This design was run with modified .lib files in place of the original ASAP7 PDK's. Gate delays, capacitances and power were changed (see the excerpt below), so these are not the results of the original ASAP7. The PDK's .lef, .gds and wire RC files are unchanged.

$ cat src/rtl/div_pkg.sv
// rtl/div_pkg.sv - shared types and constants for the divider job feeder
package div_pkg;

    // Default operand/answer width; matches the divider's data_A/data_B/answer
    localparam int DIV_WIDTH = 10;

    // Feeder control states
    typedef enum logic [1:0] {
        ST_INIT  = 2'd0,
        ST_IDLE  = 2'd1,
        ST_ISSUE = 2'd2,
        ST_WAIT  = 2'd3
    } feeder_state_e;

    // One result as presented to the consumer
    typedef struct packed {
        logic [DIV_WIDTH-1:0] q;
        logic                 ovf;
        logic                 dvz;
        logic                 err;
    } div_res_t;

    // Result produced when the watchdog gives up on the divider
    function automatic div_res_t watchdog_res();
        div_res_t r;
        r     = '0;
        r.err = 1'b1;
        return r;
    endfunction

endpackage

$ cat src/rtl/job_fifo.sv
// rtl/job_fifo.sv - small register-based operand FIFO, pointers wrap mod DEPTH
module job_fifo #(
    parameter int W     = 20,
    parameter int DEPTH = 4
) (
    input  logic                         clk,
    input  logic                         rst_n,
    input  logic                         push,
    input  logic                         pop,
    input  logic [W-1:0]                 wdata,
    output logic [W-1:0]                 rdata,
    output logic                         full,
    output logic                         empty,
    output logic [$clog2(DEPTH+1)-1:0]   count
);

    localparam int PTR_W = $clog2(DEPTH);
    localparam int CNT_W = $clog2(DEPTH+1);

    logic [W-1:0]     mem_q [DEPTH];
    logic [W-1:0]     mem_d [DEPTH];
    logic [PTR_W-1:0] wr_q, wr_d;
    logic [PTR_W-1:0] rd_q, rd_d;
    logic [CNT_W-1:0] count_q, count_d;
    logic             do_push, do_pop;

    // Full/empty come from the registered count, so a pop never frees a slot
    // for a push in the same cycle
    assign full  = (count_q == CNT_W'(DEPTH));
    assign empty = (count_q == '0);
    assign count = count_q;
    assign rdata = mem_q[rd_q];

    // Next-state for storage, pointers and occupancy
    always_comb begin
        mem_d   = mem_q;
        wr_d    = wr_q;
        rd_d    = rd_q;
        count_d = count_q;
        do_push = push && !full;
        do_pop  = pop && !empty;
        if (do_push) begin
            mem_d[wr_q] = wdata;
            wr_d        = wr_q + PTR_W'(1);
        end
        if (do_pop) begin
            rd_d = rd_q + PTR_W'(1);
        end
        case ({do_push, do_pop})
            2'b10:   count_d = count_q + CNT_W'(1);
            2'b01:   count_d = count_q - CNT_W'(1);
            default: count_d = count_q;
        endcase
    end

    // State registers
    always_ff @(posedge clk or negedge rst_n) begin
        if (!rst_n) begin
            for (int i = 0; i < DEPTH; i++) begin
                mem_q[i] <= '0;
            end
            wr_q    <= '0;
            rd_q    <= '0;
            count_q <= '0;
        end else begin
            mem_q   <= mem_d;
            wr_q    <= wr_d;
            rd_q    <= rd_d;
            count_q <= count_d;
        end
    end

endmodule

$ cat src/rtl/div_job_feeder.sv
// rtl/div_job_feeder.sv - operand FIFO + single-issue shell around the divider (watchdog: DIV_FEEDER_TIMEOUT_EN)
module div_job_feeder
    import div_pkg::*;
#(
    parameter int WIDTH   = DIV_WIDTH,
    parameter int DEPTH   = 4,
    parameter int TIMEOUT = 64
) (
    input  logic             clk,
    input  logic             rst_n,
    input  logic             in_valid,
    output logic             in_ready,
    input  logic [WIDTH-1:0] in_a,
    input  logic [WIDTH-1:0] in_b,
    output logic             div_sclr,
    output logic             div_start,
    output logic [WIDTH-1:0] div_data_a,
    output logic [WIDTH-1:0] div_data_b,
    input  logic             div_busy,
    input  logic             div_valid,
    input  logic [WIDTH-1:0] div_answer,
    input  logic             div_ovf,
    input  logic             div_dvz,
    output logic             out_valid,
    input  logic             out_ready,
    output logic [WIDTH-1:0] out_q,
    output logic             out_ovf,
    output logic             out_dvz,
    output logic             out_err
);

    localparam int CNT_W = $clog2(DEPTH+1);

    feeder_state_e      state_q, state_d;
    logic [WIDTH-1:0]   data_a_q, data_a_d;
    logic [WIDTH-1:0]   data_b_q, data_b_d;
    div_res_t           res_q, res_d;
    logic               out_valid_q, out_valid_d;

    logic               push, pop;
    logic               fifo_full, fifo_empty;
    logic [CNT_W-1:0]   fifo_count;
    logic [2*WIDTH-1:0] fifo_head;
    logic               drain;

`ifdef DIV_FEEDER_TIMEOUT_EN
    localparam int WD_W = $clog2(TIMEOUT+1);
    logic [WD_W-1:0]    wd_q, wd_d;
`endif

    job_fifo #(
        .W     (2*WIDTH),
        .DEPTH (DEPTH)
    ) u_fifo (
        .clk   (clk),
        .rst_n (rst_n),
        .push  (push),
        .pop   (pop),
        .wdata ({in_a, in_b}),
        .rdata (fifo_head),
        .full  (fifo_full),
        .empty (fifo_empty),
        .count (fifo_count)
    );

    // Producer side stays closed during INIT so nothing lands before the divider is cleared
    assign in_ready   = (state_q != ST_INIT) && (fifo_count != CNT_W'(DEPTH));
    assign push       = in_valid && in_ready && !fifo_full;
    assign drain      = out_valid_q && out_ready;

    assign div_data_a = data_a_q;
    assign div_data_b = data_b_q;
    assign out_valid  = out_valid_q;
    assign out_q      = res_q.q;
    assign out_ovf    = res_q.ovf;
    assign out_dvz    = res_q.dvz;
    assign out_err    = res_q.err;

    // Control FSM: issue one job at a time, capture its result, hold it for the consumer
    always_comb begin
        state_d     = state_q;
        data_a_d    = data_a_q;
        data_b_d    = data_b_q;
        res_d       = res_q;
        out_valid_d = out_valid_q;
        pop         = 1'b0;
        div_start   = 1'b0;
        div_sclr    = 1'b0;
`ifdef DIV_FEEDER_TIMEOUT_EN
        wd_d        = wd_q;
`endif
        if (drain) begin
            out_valid_d = 1'b0;
        end
        case (state_q)
            ST_INIT: begin
                div_sclr = 1'b1;
                state_d  = ST_IDLE;
            end
            ST_IDLE: begin
                // A result being drained this cycle frees the output slot for the next job
                if (!fifo_empty && !div_busy && (!out_valid_q || out_ready)) begin
                    {data_a_d, data_b_d} = fifo_head;
                    state_d              = ST_ISSUE;
                end
            end
            ST_ISSUE: begin
                div_start = 1'b1;
                pop       = 1'b1;
                state_d   = ST_WAIT;
`ifdef DIV_FEEDER_TIMEOUT_EN
                wd_d      = '0;
`endif
            end
            ST_WAIT: begin
                if (div_valid) begin
                    res_d.q     = div_answer;
                    res_d.ovf   = div_ovf;
                    res_d.dvz   = div_dvz;
                    res_d.err   = 1'b0;
                    out_valid_d = 1'b1;
                    state_d     = ST_IDLE;
                end
`ifdef DIV_FEEDER_TIMEOUT_EN
                else if (wd_q == WD_W'(TIMEOUT)) begin
                    // Divider is presumed hung: report an error result and clear it
                    res_d       = watchdog_res();
                    out_valid_d = 1'b1;
                    div_sclr    = 1'b1;
                    state_d     = ST_IDLE;
                end else begin
                    wd_d = wd_q + WD_W'(1);
                end
`endif
            end
            default: begin
                state_d = ST_INIT;
            end
        endcase
    end

    // State and output registers
    always_ff @(posedge clk or negedge rst_n) begin
        if (!rst_n) begin
            state_q     <= ST_INIT;
            data_a_q    <= '0;
            data_b_q    <= '0;
            res_q       <= '0;
            out_valid_q <= 1'b0;
        end else begin
            state_q     <= state_d;
            data_a_q    <= data_a_d;
            data_b_q    <= data_b_d;
            res_q       <= res_d;
            out_valid_q <= out_valid_d;
        end
    end

`ifdef DIV_FEEDER_TIMEOUT_EN
    // Watchdog counter for WAIT
    always_ff @(posedge clk or negedge rst_n) begin
        if (!rst_n) begin
            wd_q <= '0;
        end else begin
            wd_q <= wd_d;
        end
    end
`endif

endmodule

$ cat config.mk
export PLATFORM = asap7
export DESIGN_NAME = div_job_feeder
export DESIGN_NICKNAME = d
export VERILOG_FILES = /design/src/rtl/div_pkg.sv /design/src/rtl/job_fifo.sv /design/src/rtl/div_job_feeder.sv
export SDC_FILE = /design/constraint.sdc
export NUM_CORES = 1
export LEC_CHECK = 0
export BC_NLDM_LIB_FILES = /design/modified/asap7sc7p5t_AO_RVT_FF_nldm_211120.lib /design/modified/asap7sc7p5t_INVBUF_RVT_FF_nldm_220122.lib /design/modified/asap7sc7p5t_OA_RVT_FF_nldm_211120.lib /design/modified/asap7sc7p5t_SIMPLE_RVT_FF_nldm_211120.lib /design/modified/asap7sc7p5t_SEQ_RVT_FF_nldm_220123.lib
export BUFFER_PORTS_ARGS = -buffer_cell BUFx4_ASAP7_75t_R
export CAP_MARGIN = 20
export CORE_ASPECT_RATIO = 0.75
export CORE_UTILIZATION = 25
export CORNER = BC
export DETAILED_ROUTE_END_ITERATION = 8
export GPL_TIMING_DRIVEN = 0
export SLEW_MARGIN = 20
export SYNTH_ARGS = -nofsm -noshare
export SYNTH_HDL_FRONTEND = slang
export SYNTH_SLANG_ARGS = --single-unit
export TNS_END_PERCENT = 10
$ cat constraint.sdc
# times in ps, capacitances in fF
create_clock -name clk -period 280 [get_ports clk]
set_clock_uncertainty 5 [all_clocks]
set_input_delay 42 -clock clk [delete_from_list [all_inputs] [get_ports clk]]
set_output_delay 42 -clock clk [all_outputs]
set_load 10 [all_outputs]
$ cat asap7_excerpts/config.mk
# From asap7/config.mk (excerpt)
# A value set with ?= is a default, which the design's own settings replace.
export DONT_USE_CELLS          = *x1p*_ASAP7* *xp*_ASAP7*
export DONT_USE_CELLS          += SDF* ICG*
export MIN_ROUTING_LAYER       ?= M2
export MIN_CLK_ROUTING_LAYER   ?= M4
export MAX_ROUTING_LAYER       ?= M7
$ cat asap7_excerpts/tech.lef
# From asap7/lef/asap7_tech_1x_201209.lef (excerpt)
LAYER M2
  TYPE ROUTING ;
  DIRECTION HORIZONTAL ;
  WIDTH 0.018 ;
  PITCH 0.045 0.036 ;
END M2
LAYER M3
  TYPE ROUTING ;
  DIRECTION VERTICAL ;
  PITCH 0.036 ;
  WIDTH 0.018 ;
END M3
LAYER M4
  TYPE ROUTING ;
  DIRECTION HORIZONTAL ;
  PITCH 0.048 ;
  WIDTH 0.024 ;
END M4
LAYER M5
  TYPE ROUTING ;
  DIRECTION VERTICAL ;
  PITCH 0.048 ;
  WIDTH 0.024 ;
END M5
LAYER M6
  TYPE ROUTING ;
  DIRECTION HORIZONTAL ;
  PITCH 0.064 ;
  WIDTH 0.032 ;
END M6
LAYER M7
  TYPE ROUTING ;
  DIRECTION VERTICAL ;
  PITCH 0.064 ;
  WIDTH 0.032 ;
  TYPE ROUTING ;
  DIRECTION VERTICAL ;
END M7
# From asap7/lef/asap7sc7p5t_28_R_1x_220121a.lef (excerpt)
SITE asap7sc7p5t
  CLASS CORE ;
  SIZE 0.054 BY 0.270 ;
END asap7sc7p5t
$ cat asap7_excerpts/setRC.tcl
# From asap7/setRC.tcl (excerpt)
# Resistance in kohm and capacitance in fF, per um of wire. Final timing uses extracted values instead.
set_layer_rc -layer M2 -resistance 4.62311E-02 -capacitance 1.84542E-01
set_layer_rc -layer M3 -resistance 3.63251E-02 -capacitance 1.53955E-01
set_layer_rc -layer M4 -resistance 2.03083E-02 -capacitance 1.89434E-01
set_layer_rc -layer M5 -resistance 1.93005E-02 -capacitance 1.71593E-01
set_layer_rc -layer M6 -resistance 1.18619E-02 -capacitance 1.76146E-01
set_layer_rc -layer M7 -resistance 1.25311E-02 -capacitance 1.47030E-01
set_wire_rc -signal -resistance 3.23151E-02 -capacitance 1.73323E-01
set_wire_rc -clock -resistance 5.13971E-02 -capacitance 1.44549E-01
$ cat asap7_excerpts/modified/cells.lib
/* modified .lib: these are not the original PDK's values */
/* An excerpt, not the whole library; the values are the modified ones that the flow read. It holds,
   for a selection of cell families, the type with the most total area after synthesis of run 1.
   Some cells of the worst setup path after layout of run 1 are included. Delay tables are given for
   some arcs of that path, cut to the rows and columns near its slews and loads. Further tables are
   examples, with their first few index points only. Units and nominal conditions, the same in each
   file, are given once. Everything else is left out. */
/* /design/modified/asap7sc7p5t_AO_RVT_FF_nldm_211120.lib (modified) */
library (asap7sc7p5t_AO_RVT_FF_nldm_211120) {
  delay_model : table_lookup;
  capacitive_load_unit (1,ff);
  leakage_power_unit : "1pW";
  time_unit : "1ps";
  voltage_unit : "1V";
  nom_voltage : 0.77;
  lu_table_template (delay_template_7x7_x1) {
    variable_1 : input_net_transition;
    variable_2 : total_output_net_capacitance;
  }
  power_lut_template (power_template_7x7_x1) {
    variable_1 : input_transition_time;
    variable_2 : total_output_net_capacitance;
  }
  cell (AO21x1_ASAP7_75t_R) {
    area : 0.08748;
    leakage_power () {
      value : 83.6554;
    }
    pin (Y) {
      direction : output;
      function : "(A1 * A2) + (B)";
      timing () {
        related_pin : "A1";
        timing_sense : positive_unate;
        timing_type : combinational;
        cell_rise (delay_template_7x7_x1) {
          index_1 ("5, 10");
          index_2 ("0.72, 1.44, 2.88");
          values ( \
            "14.7666, 17.4907, 22.37", \
            "15.818, 18.5466, 23.4194" \
          );
        }
      }
      internal_power () {
        related_pin : "B";
        when : "(!A1 * !A2)";
        rise_power (power_template_7x7_x1) {
          index_1 ("5, 10, 20");
          index_2 ("0.72, 1.44");
          values ( \
            "0.109615, 0.114772", \
            "0.104352, 0.108596", \
            "0.10127, 0.105117" \
          );
        }
      }
    }
    pin (A1) {
      direction : input;
      capacitance : 0.545607;
    }
    pin (A2) {
      direction : input;
      capacitance : 0.558072;
    }
    pin (B) {
      direction : input;
      capacitance : 0.558327;
    }
  }
}
/* /design/modified/asap7sc7p5t_INVBUF_RVT_FF_nldm_220122.lib (modified) */
library (asap7sc7p5t_INVBUF_RVT_FF_nldm_211120) {
  lu_table_template (delay_template_7x7_x1) {
    variable_1 : input_net_transition;
    variable_2 : total_output_net_capacitance;
  }
  cell (BUFx2_ASAP7_75t_R) {
    area : 0.0729;
    leakage_power () {
      value : 96.5462;
    }
    pin (Y) {
      direction : output;
      function : "A";
    }
    pin (A) {
      direction : input;
      capacitance : 0.577042;
    }
  }
  cell (BUFx4_ASAP7_75t_R) {
    area : 0.10206;
    pin (Y) {
      direction : output;
      function : "A";
      timing () {
        related_pin : "A";
        timing_sense : positive_unate;
        timing_type : combinational;
        cell_rise (delay_template_7x7_x1) {
          index_1 ("5, 10, 20");
          index_2 ("5.76, 11.52");
          values ( \
            "21.8456, 26.6136", \
            "23.5575, 28.3686", \
            "26.7698, 31.5241" \
          );
        }
      }
    }
    pin (A) {
      direction : input;
      capacitance : 0.581966;
    }
  }
  cell (INVx1_ASAP7_75t_R) {
    area : 0.04374;
    leakage_power () {
      value : 33.2685;
    }
    pin (Y) {
      direction : output;
      function : "!A";
      timing () {
        related_pin : "A";
        timing_sense : negative_unate;
        timing_type : combinational;
        cell_rise (delay_template_7x7_x1) {
          index_1 ("40, 80");
          index_2 ("1.44, 2.88");
          values ( \
            "14.7708, 20.5831", \
            "19.9586, 27.7066" \
          );
        }
      }
    }
    pin (A) {
      direction : input;
      capacitance : 0.471764;
    }
  }
}
/* /design/modified/asap7sc7p5t_OA_RVT_FF_nldm_211120.lib (modified) */
library (asap7sc7p5t_OA_RVT_FF_nldm_211120) {
  lu_table_template (delay_template_7x7_x1) {
    variable_1 : input_net_transition;
    variable_2 : total_output_net_capacitance;
  }
  power_lut_template (power_template_7x7_x1) {
    variable_1 : input_transition_time;
    variable_2 : total_output_net_capacitance;
  }
  cell (OA211x2_ASAP7_75t_R) {
    area : 0.11664;
    leakage_power () {
      value : 137.338;
    }
    pin (Y) {
      direction : output;
      function : "(A1 * B * C) + (A2 * B * C)";
      timing () {
        related_pin : "A1";
        timing_sense : positive_unate;
        timing_type : combinational;
        cell_rise (delay_template_7x7_x1) {
          index_1 ("5, 10");
          index_2 ("1.44, 2.88, 5.76");
          values ( \
            "17.6167, 20.2416, 24.5769", \
            "18.9086, 21.4464, 25.8026" \
          );
        }
      }
      internal_power () {
        related_pin : "C";
        when : "(!A1 * A2 * B)";
        rise_power (power_template_7x7_x1) {
          index_1 ("5, 10, 20");
          index_2 ("1.44, 2.88");
          values ( \
            "0.326526, 0.335062", \
            "0.323498, 0.331745", \
            "0.319739, 0.326707" \
          );
        }
      }
    }
    pin (A1) {
      direction : input;
      capacitance : 0.454579;
    }
    pin (A2) {
      direction : input;
      capacitance : 0.479152;
    }
    pin (B) {
      direction : input;
      capacitance : 0.367094;
    }
    pin (C) {
      direction : input;
      capacitance : 0.375699;
    }
  }
}
/* /design/modified/asap7sc7p5t_SIMPLE_RVT_FF_nldm_211120.lib (modified) */
library (asap7sc7p5t_SIMPLE_RVT_FF_nldm_250407) {
  lu_table_template (delay_template_7x7) {
    variable_1 : input_net_transition;
    variable_2 : total_output_net_capacitance;
  }
  cell (AND2x2_ASAP7_75t_R) {
    area : 0.08748;
    pin (Y) {
      direction : output;
      function : "(A * B)";
      timing () {
        related_pin : "A";
        timing_sense : positive_unate;
        timing_type : combinational;
        cell_rise (delay_template_7x7) {
          index_1 ("20, 40");
          index_2 ("1.44, 2.88");
          values ( \
            "18.6015, 21.2991", \
            "21.2889, 24.0398" \
          );
        }
      }
    }
    pin (A) {
      direction : input;
      capacitance : 0.378903;
    }
    pin (B) {
      direction : input;
      capacitance : 0.386597;
    }
  }
  cell (AND4x1_ASAP7_75t_R) {
    area : 0.10206;
    cell_leakage_power : 96.1414;
    leakage_power () {
      value : 96.1414;
    }
    pin (Y) {
      direction : output;
      function : "(A * B * C * D)";
    }
    pin (A) {
      direction : input;
      capacitance : 0.440585;
    }
    pin (B) {
      direction : input;
      capacitance : 0.411286;
    }
    pin (C) {
      direction : input;
      capacitance : 0.410114;
    }
    pin (D) {
      direction : input;
      capacitance : 0.422138;
    }
  }
  cell (NAND2x1_ASAP7_75t_R) {
    area : 0.08748;
    cell_leakage_power : 56.9578;
    leakage_power () {
      value : 56.9578;
    }
    pin (Y) {
      direction : output;
      function : "(!A) + (!B)";
      timing () {
        related_pin : "A";
        timing_sense : negative_unate;
        timing_type : combinational;
        cell_rise (delay_template_7x7) {
          index_1 ("5, 10, 20");
          index_2 ("0.72, 1.44, 2.88");
          values ( \
            "5.58356, 7.02518, 9.8275", \
            "6.76367, 8.2139, 11.0353", \
            "8.8519, 10.5774, 13.5101" \
          );
        }
      }
    }
    pin (A) {
      direction : input;
      capacitance : 1.01424;
    }
    pin (B) {
      direction : input;
      capacitance : 1.01572;
    }
  }
  cell (NOR2x1_ASAP7_75t_R) {
    area : 0.08748;
    cell_leakage_power : 52.2951;
    leakage_power () {
      value : 52.2951;
    }
    pin (Y) {
      direction : output;
      function : "(!A * !B)";
      timing () {
        related_pin : "A";
        timing_sense : negative_unate;
        timing_type : combinational;
        cell_rise (delay_template_7x7) {
          index_1 ("5, 10");
          index_2 ("0.72, 1.44");
          values ( \
            "5.97205, 7.63477", \
            "7.04476, 8.76055" \
          );
        }
      }
    }
    pin (A) {
      direction : input;
      capacitance : 0.882446;
    }
    pin (B) {
      direction : input;
      capacitance : 0.894394;
    }
  }
  cell (OR4x1_ASAP7_75t_R) {
    area : 0.10206;
    cell_leakage_power : 69.6559;
    leakage_power () {
      value : 69.6559;
    }
    pin (Y) {
      direction : output;
      function : "(A) + (B) + (C) + (D)";
      timing () {
        related_pin : "A";
        timing_sense : positive_unate;
        timing_type : combinational;
        cell_rise (delay_template_7x7) {
          index_1 ("5, 10, 20");
          index_2 ("0.72, 1.44, 2.88");
          values ( \
            "9.06219, 10.9333, 14.4424", \
            "10.357, 12.2304, 15.7497", \
            "12.1419, 14.0526, 17.6019" \
          );
        }
      }
    }
    pin (A) {
      direction : input;
      capacitance : 0.47299;
    }
    pin (B) {
      direction : input;
      capacitance : 0.441824;
    }
    pin (C) {
      direction : input;
      capacitance : 0.44088;
    }
    pin (D) {
      direction : input;
      capacitance : 0.453919;
    }
  }
  cell (TIEHIx1_ASAP7_75t_R) {
    area : 0.04374;
    cell_leakage_power : 1.21943;
    leakage_power () {
      value : 1.21943;
    }
    pin (H) {
      direction : output;
      function : "1";
    }
  }
  cell (XNOR2x2_ASAP7_75t_R) {
    area : 0.16038;
    cell_leakage_power : 228.46;
    leakage_power () {
      value : 228.46;
    }
    pin (Y) {
      direction : output;
      function : "(A * B) + (!A * !B)";
      timing () {
        related_pin : "A";
        timing_sense : non_unate;
        timing_type : combinational;
        cell_rise (delay_template_7x7) {
          index_1 ("5, 10");
          index_2 ("1.44, 2.88, 5.76");
          values ( \
            "19.6985, 21.8526, 25.7198", \
            "20.7962, 22.9553, 26.8187" \
          );
        }
      }
    }
    pin (A) {
      direction : input;
      capacitance : 1.09306;
    }
    pin (B) {
      direction : input;
      capacitance : 1.02448;
    }
  }
}
/* /design/modified/asap7sc7p5t_SEQ_RVT_FF_nldm_220123.lib (modified) */
library (asap7sc7p5t_SEQ_RVT_FF_nldm_220123) {
  lu_table_template (delay_template_7x7) {
    variable_1 : input_net_transition;
    variable_2 : total_output_net_capacitance;
  }
  power_lut_template (passive_power_template_7x1) {
    variable_1 : input_transition_time;
  }
  cell (DFFASRHQNx1_ASAP7_75t_R) {
    area : 0.37908;
    leakage_power () {
      value : 226.898;
    }
    pin (QN) {
      direction : output;
      function : "IQN";
      timing () {
        related_pin : "CLK";
        timing_sense : non_unate;
        timing_type : rising_edge;
        cell_fall (delay_template_7x7) {
          index_1 ("5, 10");
          index_2 ("1.44, 2.88, 5.76, 11.52");
          values ( \
            "48.9332, 56.5755, 68.2318, 87.0301", \
            "50.7933, 58.4363, 70.0891, 88.8867" \
          );
        }
      }
    }
    pin (CLK) {
      direction : input;
      capacitance : 0.387427;
      internal_power () {
        when : "(!D * !RESETN * !SETN * !QN)";
        rise_power (passive_power_template_7x1) {
          index_1 ("5, 10");
          values ( \
            "0.284325, 0.280211" \
          );
        }
      }
    }
    pin (D) {
      direction : input;
      capacitance : 0.48004;
    }
    pin (RESETN) {
      direction : input;
      capacitance : 0.61824;
    }
    pin (SETN) {
      direction : input;
      capacitance : 0.896634;
    }
    ff (IQN,IQNN) {
      clear : "!SETN";
      clocked_on : "CLK";
      next_state : "!D";
      preset : "!RESETN";
    }
  }
}
# results with the modified .lib
=== Word level (Yosys, flattened, before mapping) ===
Cells that the tools add are included.

* Bitwise operators: 2
* Divide/modulo/power cells: 0
* Equal/unequal tests: 9
* Add/subtract/negate cells: 4
* Reductions and logical operators: 21
* Mux-type cells: 15
* Multipliers: 0
* $lt $le $gt $ge: 3
* Shift-type cells: 0

{| class="wikitable"
|+ Operators with widths
! kind !! number
|-
| bitwise mux 80 bit || 1
|-
| two-way mux 20 bit || 3
|-
| binary-select mux 20 bit (select 2 bit) || 1
|-
| demux 20 bit (select 2 bit) || 1
|-
| logical AND 1 bit || 9
|-
| one-hot mux 2 bit (4 select lines) || 1
|-
| == test 2 bit (second input constant) || 3
|-
| >= comparator 3 bit (second input constant) || 2
|-
| inverter 2 -> 3 bit || 2
|-
| one-hot mux 3 bit (2 select lines) || 1
|-
| AND reduction 2 bit || 3
|-
| two-way mux 1 bit || 5
|-
| adder 2 x 1 -> 2 bit (second input constant) || 2
|-
| == test 2 x 1 -> 1 bit (second input constant) || 2
|-
| logical NOT 1 bit || 4
|-
| two-way mux 2 bit || 2
|-
| inequality test 2 bit (second input constant) || 2
|-
| nonzero test 2 bit || 2
|-
| adder 3 x 1 -> 3 bit (second input constant) || 1
|-
| == test 3 bit (second input constant) || 1
|-
| logical NOT 3 bit || 1
|-
| < comparator 3 x 1 -> 1 bit (second input constant) || 1
|-
| inequality test 3 bit (second input constant) || 1
|-
| subtractor 3 x 1 -> 3 bit (second input constant) || 1
|-
| 2 further kinds || 2
|}

* Bits of input ports: 38
* Bits in latches: 0
* Register bits: 122
* Bits in read-only memories: 0
* Memories: 0
* Logic and storage cells: 68
* Bits in writable memories: 0

=== Longest topological paths before layout ===
Gate-level depths: netlist of run 1.

* Depth after elaboration: 7
* Gate-level depth with buffers: 7
* Gate-level depth less buffers: 6

=== Modules after synthesis ===
From an unflattened synthesis of run 1, not the netlist that was laid out.

* Cells, all modules: 630
* Area total of the unflattened synthesis: 91.242 sq um

{| class="wikitable"
|+ By module, submodules not included
! module !! seq. area each (sq um) !! area each (sq um) !! instances !! cells an instance
|-
| job_fifo || 32.980 || 66.922 || 1 || 462
|-
| div_job_feeder || 13.268 || 24.319 || 1 || 168
|}

=== Worst setup path before layout of run 1 ===
Ideal clock, no wire load.

* Path type: register -> register
* Start point: register state_q[1]
* End point: register u_fifo.mem_q[11] (netlist bit)
* Arrival time: 171.5 ps
* Cell stages (with the launch flop): 7
* Path buffers: 2
* Slack: 85.9 ps
* Period minus slack after synthesis: 194.1 ps
* Library setup time: 17.6 ps
* Cell sequence: DFFASRHQNx1 > NAND2x1 > OA211x2 > BUFx6f > AND3x1 > BUFx2 > OA21x2

* Cells in the longest elaborated chain, start to end: 5

{| class="wikitable"
|+ RTL lines
! element !! line !! RTL
|-
| start, declared || div_job_feeder.sv:34 || <nowiki>feeder_state_e state_q, state_d;</nowiki>
|-
| start signal, assigned || div_job_feeder.sv:151 || <nowiki>state_q <= state_d;</nowiki>
|-
| nonzero test 2 bit || div_job_feeder.sv:67 || <nowiki>assign in_ready = (state_q != ST_INIT) && (fifo_count != CNT_W'(DEPTH));</nowiki>
|-
| logical AND 1 bit || div_job_feeder.sv:67 ||
|-
| logical AND 1 bit (2 in series) || div_job_feeder.sv:68 || <nowiki>assign push = in_valid && in_ready && !fifo_full;</nowiki>
|-
| logical AND 1 bit || job_fifo.sv:40 || <nowiki>do_push = push && !full;</nowiki>
|-
| end signal, assigned || job_fifo.sv:66 || <nowiki>mem_q <= mem_d;</nowiki>
|-
| end, declared || job_fifo.sv:20 || <nowiki>logic [W-1:0] mem_q [DEPTH];</nowiki>
|}

Every way passes these cells.
A chain may end at the register's enable or synchronous reset.

=== Worst setup path after layout of run 1 ===
* Start point: register state_q[1]
* End point: output div_start

* Cells in the longest elaborated chain, start to end: 2

{| class="wikitable"
|+ RTL lines
! element !! line !! RTL
|-
| == test 2 bit || div_job_feeder.sv:95 || <nowiki>case (state_q)</nowiki>
|-
| two-way mux 1 bit || div_job_feeder.sv:95 ||
|-
| end, declared || div_job_feeder.sv:16 || <nowiki>output logic div_start,</nowiki>
|}

Every way passes these cells.

=== Cells and area after synthesis of run 1, for the excerpt's cell types ===
{| class="wikitable"
|+ Cells by type
! cell !! number !! area (sq um)
|-
| DFFASRHQNx1 || 122 || 46.248
|-
| OA211x2 || 41 || 4.782
|-
| AO21x1 || 53 || 4.636
|-
| INVx1 || 102 || 4.461
|-
| NAND2x1 || 44 || 3.849
|-
| BUFx2 || 41 || 2.989
|-
| OR4x1 || 21 || 2.143
|-
| AND4x1 || 20 || 2.041
|-
| NOR2x1 || 16 || 1.400
|-
| XNOR2x2 || 5 || 0.802
|-
| AND2x2 || 4 || 0.350
|-
| TIEHIx1 || 1 || 0.044
|-
| types not in the excerpt (18) || 149 || 15.047
|-
| all cells || 619 || 88.792
|}

=== Slew, load and delay along the final worst setup path of run 1 ===
With extracted wires. A load is pins plus wire; the timer also models wire resistance, so a delay can differ from the table's value at that load.

* Path type: register -> output
* Clock arrival at the launching flip-flop: 60.8 ps

{| class="wikitable"
|+ Arcs
! cell !! pins !! edge in and out !! input wire delay (ps) !! input slew (ps) !! fanout !! load capacitance (fF) !! cell delay (ps) !! output arrival (ps)
|-
| DFFASRHQNx1 || CLK to QN || rise to fall || 0.0 || 8.6 || 7 || 4.90 || 65.9 || 126.7
|-
| INVx1 || A to Y || fall to rise || 0.2 || 46.7 || 3 || 1.66 || 16.5 || 143.5
|-
| AND2x2 || A to Y || rise to rise || 0.2 || 20.4 || 1 || 0.80 || 17.4 || 161.1
|-
| BUFx4 || A to Y || rise to rise || 0.1 || 8.1 || 1 || 10.22 || 26.1 || 187.3
|}

* Arrival time: 188.3 ps
* Data required time: 233.0 ps
* Slack: 44.7 ps

# results with the modified .lib
==> results of run 1 <==
-- logic make-up (layout without fill, tap and decap cells) --
logic type,count (synthesis),in the layout,synth area share (%)
AO/OA/AOI/OAI,180,180,20.95
AND/OR/NAND/NOR,155,155,16.14
buffers and inverters,154,293,9.639
flip-flops,122,122,52.09
XOR/XNOR,6,6,1.084
other,2,123,0.09852
-- synthesized netlist by cell type (21+ instances only) --
| cell type | n |
|---|---|
| OA211x2 | 41 |
| OA21x2 | 43 |
| OR4x1 | 21 |
| BUFx2 | 41 |
| AND3x1 | 22 |
| NAND2x1 | 44 |
| DFFASRHQNx1 | 122 |
| AO21x1 | 53 |
| OR3x1 | 23 |
| INVx1 | 102 |
-- worst paths after layout --
path | endpoint | cells past startpoint | from | slack (ps)
hold / removal | out_q[2]$_DFFE_PN0P_ | 4 | rst_n | 7
min in group clk | out_q[3]$_DFFE_PN0P_ | 3 | div_answer[3] | 7
max in group asynchronous | u_fifo.mem_q[24]$_DFFE_PN0P_ | 6 | rst_n | 144
setup reg to reg | u_fifo.mem_q[13]$_DFFE_PN0P_ | 6 | state_q[1]$_DFFE_PN0P_ | 63
hold reg to reg | u_fifo.mem_q[11]$_DFFE_PN0P_ | 2 | u_fifo.mem_q[11]$_DFFE_PN0P_ | 46
setup / recovery | div_start | 3 | state_q[1]$_DFFE_PN0P_ | 45
-- metal layers --
| metal | vias up | wire length, µm | track usage, % |
|---|---|---|---|
| M1 | 2444 | - | - |
| M2 | 3745 | 939 | 15.81 |
| M3 | 441 | 907 | 10.13 |
| M4 | 62 | 248 | 2.445 |
| M5 | 0 | 61 | 1.736 |
| M6 | 0 | 0 | 0 |
| M7 | - | 0 | 0 |
-- state kept, by name, summed over array words and instances, names as in the netlist --
signal / cells
u_fifo.rd_q: 2
div_data_b: 10
div_data_a: 10
out_q: 10
state_q: 2
out_ovf: 1
u_fifo.mem_q: 80
u_fifo.count: 3
out_valid: 1
u_fifo.wr_q: 2
out_dvz: 1
-- worst min-delay path, stage by stage --
cell,delay [ps]
BUFx2,10
BUFx2,12
BUFx2,12
BUFx4,22
-- repair_timing --
action                                 4_1_cts  5_1_grt
endpoints found under the hold margin       38        6
setup buffers                                0        0
hold buffers                                34        2
-- per-stage QoR --
step	cells	hold WS (ps)
after floorplan	740	16.55
after detailed placement	933	45.91
after CTS	995	4.510
after global routing	999	3.687
final	999	6.865
after global placement	933	45.55
-- final cells by class --
| cell class | count | area share [%] |
|---|---|---|
| Timing Repair Buffer | 111 | 9.340 |
| Clock inverter | 5 | 0.3685 |
| Tap cell | 120 | 3.050 |
| Tie cell | 123 | 4.689 |
| Multi-Input combinational cell | 341 | 29.55 |
| Clock buffer | 23 | 5.236 |
| Sequential cell | 122 | 40.31 |
| Inverter | 103 | 3.940 |
| Buffer | 51 | 3.520 |
-- where the power goes --
group          switching, mW  internal (mW)  leakage, nW  total (mW)
Combinational           1.10           1.05         40.0        2.15
Sequential             0.169          0.971         17.0        1.14
Clock                  0.279          0.527         6.91       0.805
==> qor.txt, run 1 <==
antenna cells - 0
Critical Path RT - 233 ps
endpoints failing setup - 0
measured slew at the worst slew-check pin - 130.1 ps
PnR worst setup slack - 44.74 ps
# resized after CTS - 0
placed cell areas - 105.0 µm²
RSZ-0062 raised after global routing - false
crit path DAT - 188 ps
buffer depth of the longest clock path - 2
worst-path maximum fanout - 7
Layout area overhead - 29.21%
# rows - 60
grt total ovfl - 0
initial drt markers - 156
fin util - 32.62%
synthesized area - 88.79 µm²
Num CTS Buffers - 17
post-synth top area share - 52.09%
First-pass DRT Iterations - 4
Via density - 6.699
CTS tree - done
Slew Limit Fails - 0
Routed WL - 2.156 mm
Design Area, Final - 114.7 µm²
Final ANT Viol Nets - 0
Async S/R FF share, synth - 100.0%
dpl ws - 68.76 ps
NumNets Final - 908
largest net degree at the start of global routing - 123
flip-flop and latch count after synthesis - 122
Max VDD drop - 11.36 mV
Max Clock Freq - 4.251 GHz
Initial Utilization - 25.25%
# IOs - 75
register area - 46.25 µm²
syn_area_per_cell - 0.1434 µm²
gr usage total - 6.047%
Rel. slew slack - 59.34%
area leader, netlist - DFFASRHQNx1
RD Place Congestion - 0.5413
post-synth cell types - 30
ranking of synthesized cells by area - DFFASRHQNx1, OA211x2, AO21x1
CP Buf/Inv Count - 2
Lkg Pwr - 63.88 nW
Pwr Density - 35680 nW/µm²
via count - 6692
clk slew on worst S/H paths - 9 ps
Setup CP Type - register to output port
chip width - 23.76 µm
H-tree depth - 4
Die ar. - 435.3 µm²
area taken by multi-input logic gates - 33.90 µm²
final hold violations - 0
layout cell share with drive strength beyond 1 - 35.38%
number of global-route vias before repair - 5872
clock sinks - 122
commonest cells after routing, fill and taps aside - DFFASRHQNx1, TIEHIx1, INVx1
CP endpoint kind - output port
Port Buffers - 73
register area share after synthesis - 52.09%
critical path's top delay family - flip-flops
Avg WL per Cell - 2.158 µm
critical path's largest stage delay - 66 ps
post-synthesis cell count - 619
Max Cap Viol - 0
first-pass GRT wire length - 3.273 mm
drc violations - 0
Filler cells - 1665
Pwr Total - 4.093 mW
CTS Root Cell - BUFx8
Hold Path Class - input pin to asynchronous set/reset pin
dpl hpwl - 1.527 mm
core footprint - 351.7 µm²
slowest cell on the critical path - DFFASRHQNx1
status - complete, no violations
Critical Path, Cell by Cell - INVx1 -> AND2x2 -> BUFx4
setup TNS - 0 ps
number of synthesis warnings - 1
Top FF cell, synth - DFFASRHQNx1
Period minus WS final - 235.3 ps
period utilization - 84.02%
Die H - 18.32 µm
startpoint types - register
worst skew pair latency - 62 ps
Power figures use the tool's default switching activity.
==> run 2: changes to the inputs <==
==> constraint.sdc (replaced) <==
# times in ps, capacitances in fF
create_clock -name clk -period 200 [get_ports clk]
set_clock_uncertainty 5 [all_clocks]
set_input_delay 30 -clock clk [delete_from_list [all_inputs] [get_ports clk]]
set_output_delay 30 -clock clk [all_outputs]
set_load 10 [all_outputs]
# results with the modified .lib
==> qor.txt, run 2 (synthesis gave the netlist of run 1 again) <==
Port Buffers - 73
Hold Path Origin - in_a[9]
layout cell share with drive strength beyond 1 - 38.89%
commonest cells after routing, fill and taps aside - DFFASRHQNx1, TIEHIx1, BUFx2
critical path's top delay family - flip-flops
H-tree depth - 4
endpoints failing setup - 42
Critical Path RT - 165 ps
largest net degree at the start of global routing - 120
Rel. slew slack - 69.99%
Pwr Total - 5.864 mW
RR Startpoint - u_fifo.count[0]$_DFFE_PN0P_
Max VDD drop - 15.96 mV
Period minus WS final - 208.0 ps
WHS - 2.723 ps
CP endpoint kind - output port
Hold Path Depth - 3
slowest cell on the critical path - DFFASRHQNx1
Final ANT Viol Nets - 0
gr usage total - 6.252%
CTS Root Cell - BUFx8
# rows - 60
max reg flops - 80
grt total ovfl - 0
Die ar. - 435.3 µm²
Max Clock Freq - 4.807 GHz
initial drt markers - 181
crit path DAT - 173 ps
Critical R2R Capture - u_fifo.mem_q[53]$_DFFE_PN0P_
worst-path maximum fanout - 5
chip width - 23.76 µm
buffer depth of the longest clock path - 2
first-pass GRT wire length - 3.379 mm
failing checks - negative setup slack
First-pass DRT Iterations - 4
worst skew pair latency - 62 ps
RSZ-0062 raised after global routing - true
Routed WL - 2.272 mm
Slew Limit Fails - 0
worst hold endpoint - u_fifo.mem_q[79]$_DFFE_PN0P_
critical path's largest stage delay - 62 ps
fin util - 33.95%
status - finished with violations
Critical Path, Cell by Cell - NAND2x1 -> OA21x2 -> BUFx6f
period utilization - 104.0%
PnR worst setup slack - -8.028 ps
via count - 6917
Hold Path Class - input pin to register
clock sinks - 122
Avg WL per Cell - 2.178 µm
Pwr Density - 49110 nW/µm²
Initial Utilization - 25.25%
Num CTS Buffers - 17
measured slew at the worst slew-check pin - 96.03 ps
startpoint types - register
final hold violations - 0
Die H - 18.32 µm
Setup CP Type - register to output port
setup TNS - -73.59 ps
Crit. Startpoint - u_fifo.count[1]$_DFFE_PN0P_
NumNets Final - 952
clk slew on worst S/H paths - 9 ps
Layout area overhead - 34.47%
reg2reg setup slack - -3 ps
number of global-route vias before repair - 6036
antenna cells - 0
RD Place Congestion - 0.5413
core footprint - 351.7 µm²
Lkg Pwr - 68.63 nW
drc violations - 0
worst r2r path cells - 5
Most flops, register - u_fifo.mem_q
dpl hpwl - 1.527 mm
Max Cap Viol - 0
CTS tree - done
# IOs - 75
Via density - 6.632
CP Buf/Inv Count - 1
run 2: cell count changes in the layout (fill, tap and decap cells not counted), moves of 2 or more:
cell / before / now
INVx1: 102 / 100
BUFx6f: 3 / 18
BUFx2: 77 / 103
BUFx4f: 2 / 4
BUFx4: 73 / 70
BUFx3: 7 / 11
run 2: how the worst max path moves through the flow:
stage | end | slack (ps) | cells past startpoint
after floorplan | u_fifo.mem_q[11]$_DFFE_PN0P_ | 6 | 6
after global placement | u_fifo.mem_q[13]$_DFFE_PN0P_ | -10 | 6
after detailed placement | u_fifo.mem_q[4]$_DFFE_PN0P_ | -11 | 6
after CTS | in_ready | -12 | 3
after global routing | in_ready | -17 | 3
final | in_ready | -8 | 3
run 2: worst min-delay path, stage by stage:
cell and delay, ps:
BUFx2 11, BUFx4 20, AO21x1 19
run 2: per-stage QoR:
stage	setup WS [ps]	area, µm²	cells
finish	-8.028	119.4	1043
CTS	-11.81	117.4	1034
detailed placement	-11.24	105.0	933
floorplan	5.859	94.08	740
global route	-16.63	119.4	1043
global placement	-9.969	105.0	933
run 2: layer usage:
layer,routed length (µm),GRT usage (%)
M7,0,0
M6,0,0
M5,62,1.763
M4,273,2.409
M3,962,10.50
M2,974,16.45
run 2: where the power goes:
group / internal (mW) / switching, mW / total [mW] / leakage (nW)
clock: 0.737 / 0.392 / 1.13 / 6.91
sequential: 1.36 / 0.231 / 1.59 / 17.0
combinational: 1.56 / 1.59 / 3.14 / 44.7
run 2: cell type report:
class                   instances  area [µm²]
plain buffers                  51       4.709
clock buffers                  23       6.007
fillers                      1666       232.3
flip-flops and latches        122       46.25
well taps                     120       3.499
multi-input cells             341       34.13
clock inverters                 5      0.4228
inverters                     103       4.593
tie cells                     123       5.380
repair buffers                155       14.41
run 2: timing repair:
item | in CTS | in global routing
setup endpoints to repair | 115 | 117
resized for setup | 23 | 30
hold buffers | 70 | 2
endpoints found under the hold margin | 98 | 5
setup buffers | 2 | 2
gates cloned | 1 | 3
pin swaps | 2 | 6
==> run 3: changes to the inputs <==
--- a/config.mk
+++ b/config.mk
@@ -13,6 +13,7 @@
 export CORNER = BC
 export DETAILED_ROUTE_END_ITERATION = 8
 export GPL_TIMING_DRIVEN = 0
+export SETUP_SLACK_MARGIN = 5.0
 export SLEW_MARGIN = 20
 export SYNTH_ARGS = -nofsm -noshare
 export SYNTH_HDL_FRONTEND = slang
# results with the modified .lib
==> qor.txt, run 3 (synthesis gave the netlist of run 1 again) <==
startpoint types - register
area taken by multi-input logic gates - 34.13 µm²
# rows - 60
crit path DAT - 174 ps
Layout area overhead - 35.65%
critical path's top delay family - flip-flops
Via density - 6.672
clock sinks - 122
First-pass DRT Iterations - 4
drc violations - 0
critical path's largest stage delay - 62 ps
CTS Root Cell - BUFx8
final hold violations - 0
CP Buf/Inv Count - 1
worst-path maximum fanout - 5
number of global-route vias before repair - 6077
Critical Path, Cell by Cell - NAND2x1 -> OA21x2 -> BUFx6f
Period minus WS final - 209.5 ps
Die ar. - 435.3 µm²
Filler cells - 1661
Die H - 18.32 µm
dpl hpwl - 1.527 mm
Critical Path RT - 165 ps
Hold Path Class - input pin to register
worst skew pair latency - 62 ps
Avg WL per Cell - 2.191 µm
setup TNS - -176.4 ps
slowest cell on the critical path - DFFASRHQNx1
RSZ-0062 raised after global routing - true
RD Place Congestion - 0.5413
Max Clock Freq - 4.774 GHz
Slew Limit Fails - 0
Num CTS Buffers - 17
layout cell share with drive strength beyond 1 - 39.14%
via count - 7006
first-pass GRT wire length - 3.404 mm
# IOs - 75
Routed WL - 2.301 mm
Max Cap Viol - 0
M4 wire length - 286 µm
H-tree depth - 4
status - finished with violations
Final ANT Viol Nets - 0
buffer depth of the longest clock path - 2
period utilization - 104.7%
register area - 46.25 µm²
max reg flops - 80
measured slew at the worst slew-check pin - 93.56 ps
Max VDD drop - 16.27 mV
Pwr Density - 49120 nW/µm²
fin util - 34.25%
wire length on M2 - 968 µm
CP endpoint kind - output port
Setup CP Type - register to output port
M3 wire length - 983 µm
core footprint - 351.7 µm²
failing checks - negative setup slack
PnR worst setup slack - -9.486 ps
largest net degree at the start of global routing - 120
CTS tree - done
Lkg Pwr - 69.72 nW
chip width - 23.76 µm
commonest cells after routing, fill and taps aside - DFFASRHQNx1, TIEHIx1, BUFx2
gr usage total - 6.304%
grt total ovfl - 0
NumNets Final - 959
clk slew on worst S/H paths - 9 ps
antenna cells - 0
Most flops, register - u_fifo.mem_q
Rel. slew slack - 70.76%
endpoints failing setup - 45
initial drt markers - 186
Port Buffers - 73
Initial Utilization - 25.25%
==> run 3: final cells by class <==
type	instances	area share [%]
clock inverter	5	0.3510
sequential	122	38.40
timing repair buffer	162	12.60
tap	120	2.905
multi-input combinational	341	28.34
buffer	51	4.164
clock buffer	23	4.987
tie	123	4.467
inverter	103	3.789
==> run 3: where the power goes <==
| part | internal, mW | leakage [nW] | switching (mW) |
|---|---|---|---|
| clock network | 0.738 | 6.91 | 0.393 |
| logic | 1.59 | 45.8 | 1.60 |
| registers | 1.36 | 17.0 | 0.229 |
==> run 3: final timing paths <==
kind	cells past startpoint	slack (ps)	to	start
worst max-delay path	3	-9	in_ready	u_fifo.count[1]$_DFFE_PN0P_
worst min-delay path	4	3	state_q[0]$_DFFE_PN0P_	div_busy
worst max register to register	6	-8	u_fifo.mem_q[12]$_DFFE_PN0P_	u_fifo.count[1]$_DFFE_PN0P_
worst min register to register	2	46	u_fifo.mem_q[11]$_DFFE_PN0P_	u_fifo.mem_q[11]$_DFFE_PN0P_
max in group asynchronous	7	68	div_data_b[2]$_DFFE_PN0P_	rst_n
min in group asynchronous	5	6	out_q[7]$_DFFE_PN0P_	rst_n
==> run 3: worst register-to-register path: stages (launching register included) <==
cell,delay [ps]
DFFASRHQNx1,62
NAND2x1,15
OA211x2,25
BUFx6f,19
AND3x4,27
BUFx3,20
OA21x2,15
==> run 3: stage by stage <==
step / power [mW] / hold slack, ps / cell area, µm² / cells / worst slack [ps]
floorplan: 4.037 / 4.547 / 94.08 / 740 / 5.859
global placement: 4.579 / 45.55 / 105.0 / 933 / -9.969
detailed placement: 4.593 / 45.91 / 105.0 / 933 / -11.24
CTS: 5.823 / 0.2214 / 117.9 / 1037 / -11.81
global route: 6.109 / 4.161 / 120.4 / 1050 / -16.63
finish: 5.916 / 3.327 / 120.4 / 1050 / -9.486
==> run 3: layer usage <==
metal	GRT usage [%]	part of all wire, %	vias up
M5	1.763	2.7	0
M3	10.61	43	487
M4	2.650	12	65
M7	0	0	-
M1	-	-	2546
M2	16.36	42	3908
M6	0	0	0
==> run 3: what timing repair did <==
action                     CTS  global route
resized for setup           33            34
setup endpoints to repair  118           119
hold endpoints to repair    98             6
hold buffers                70             3
pin swaps                    5            15
gates cloned                 3             4
setup buffers                3             4
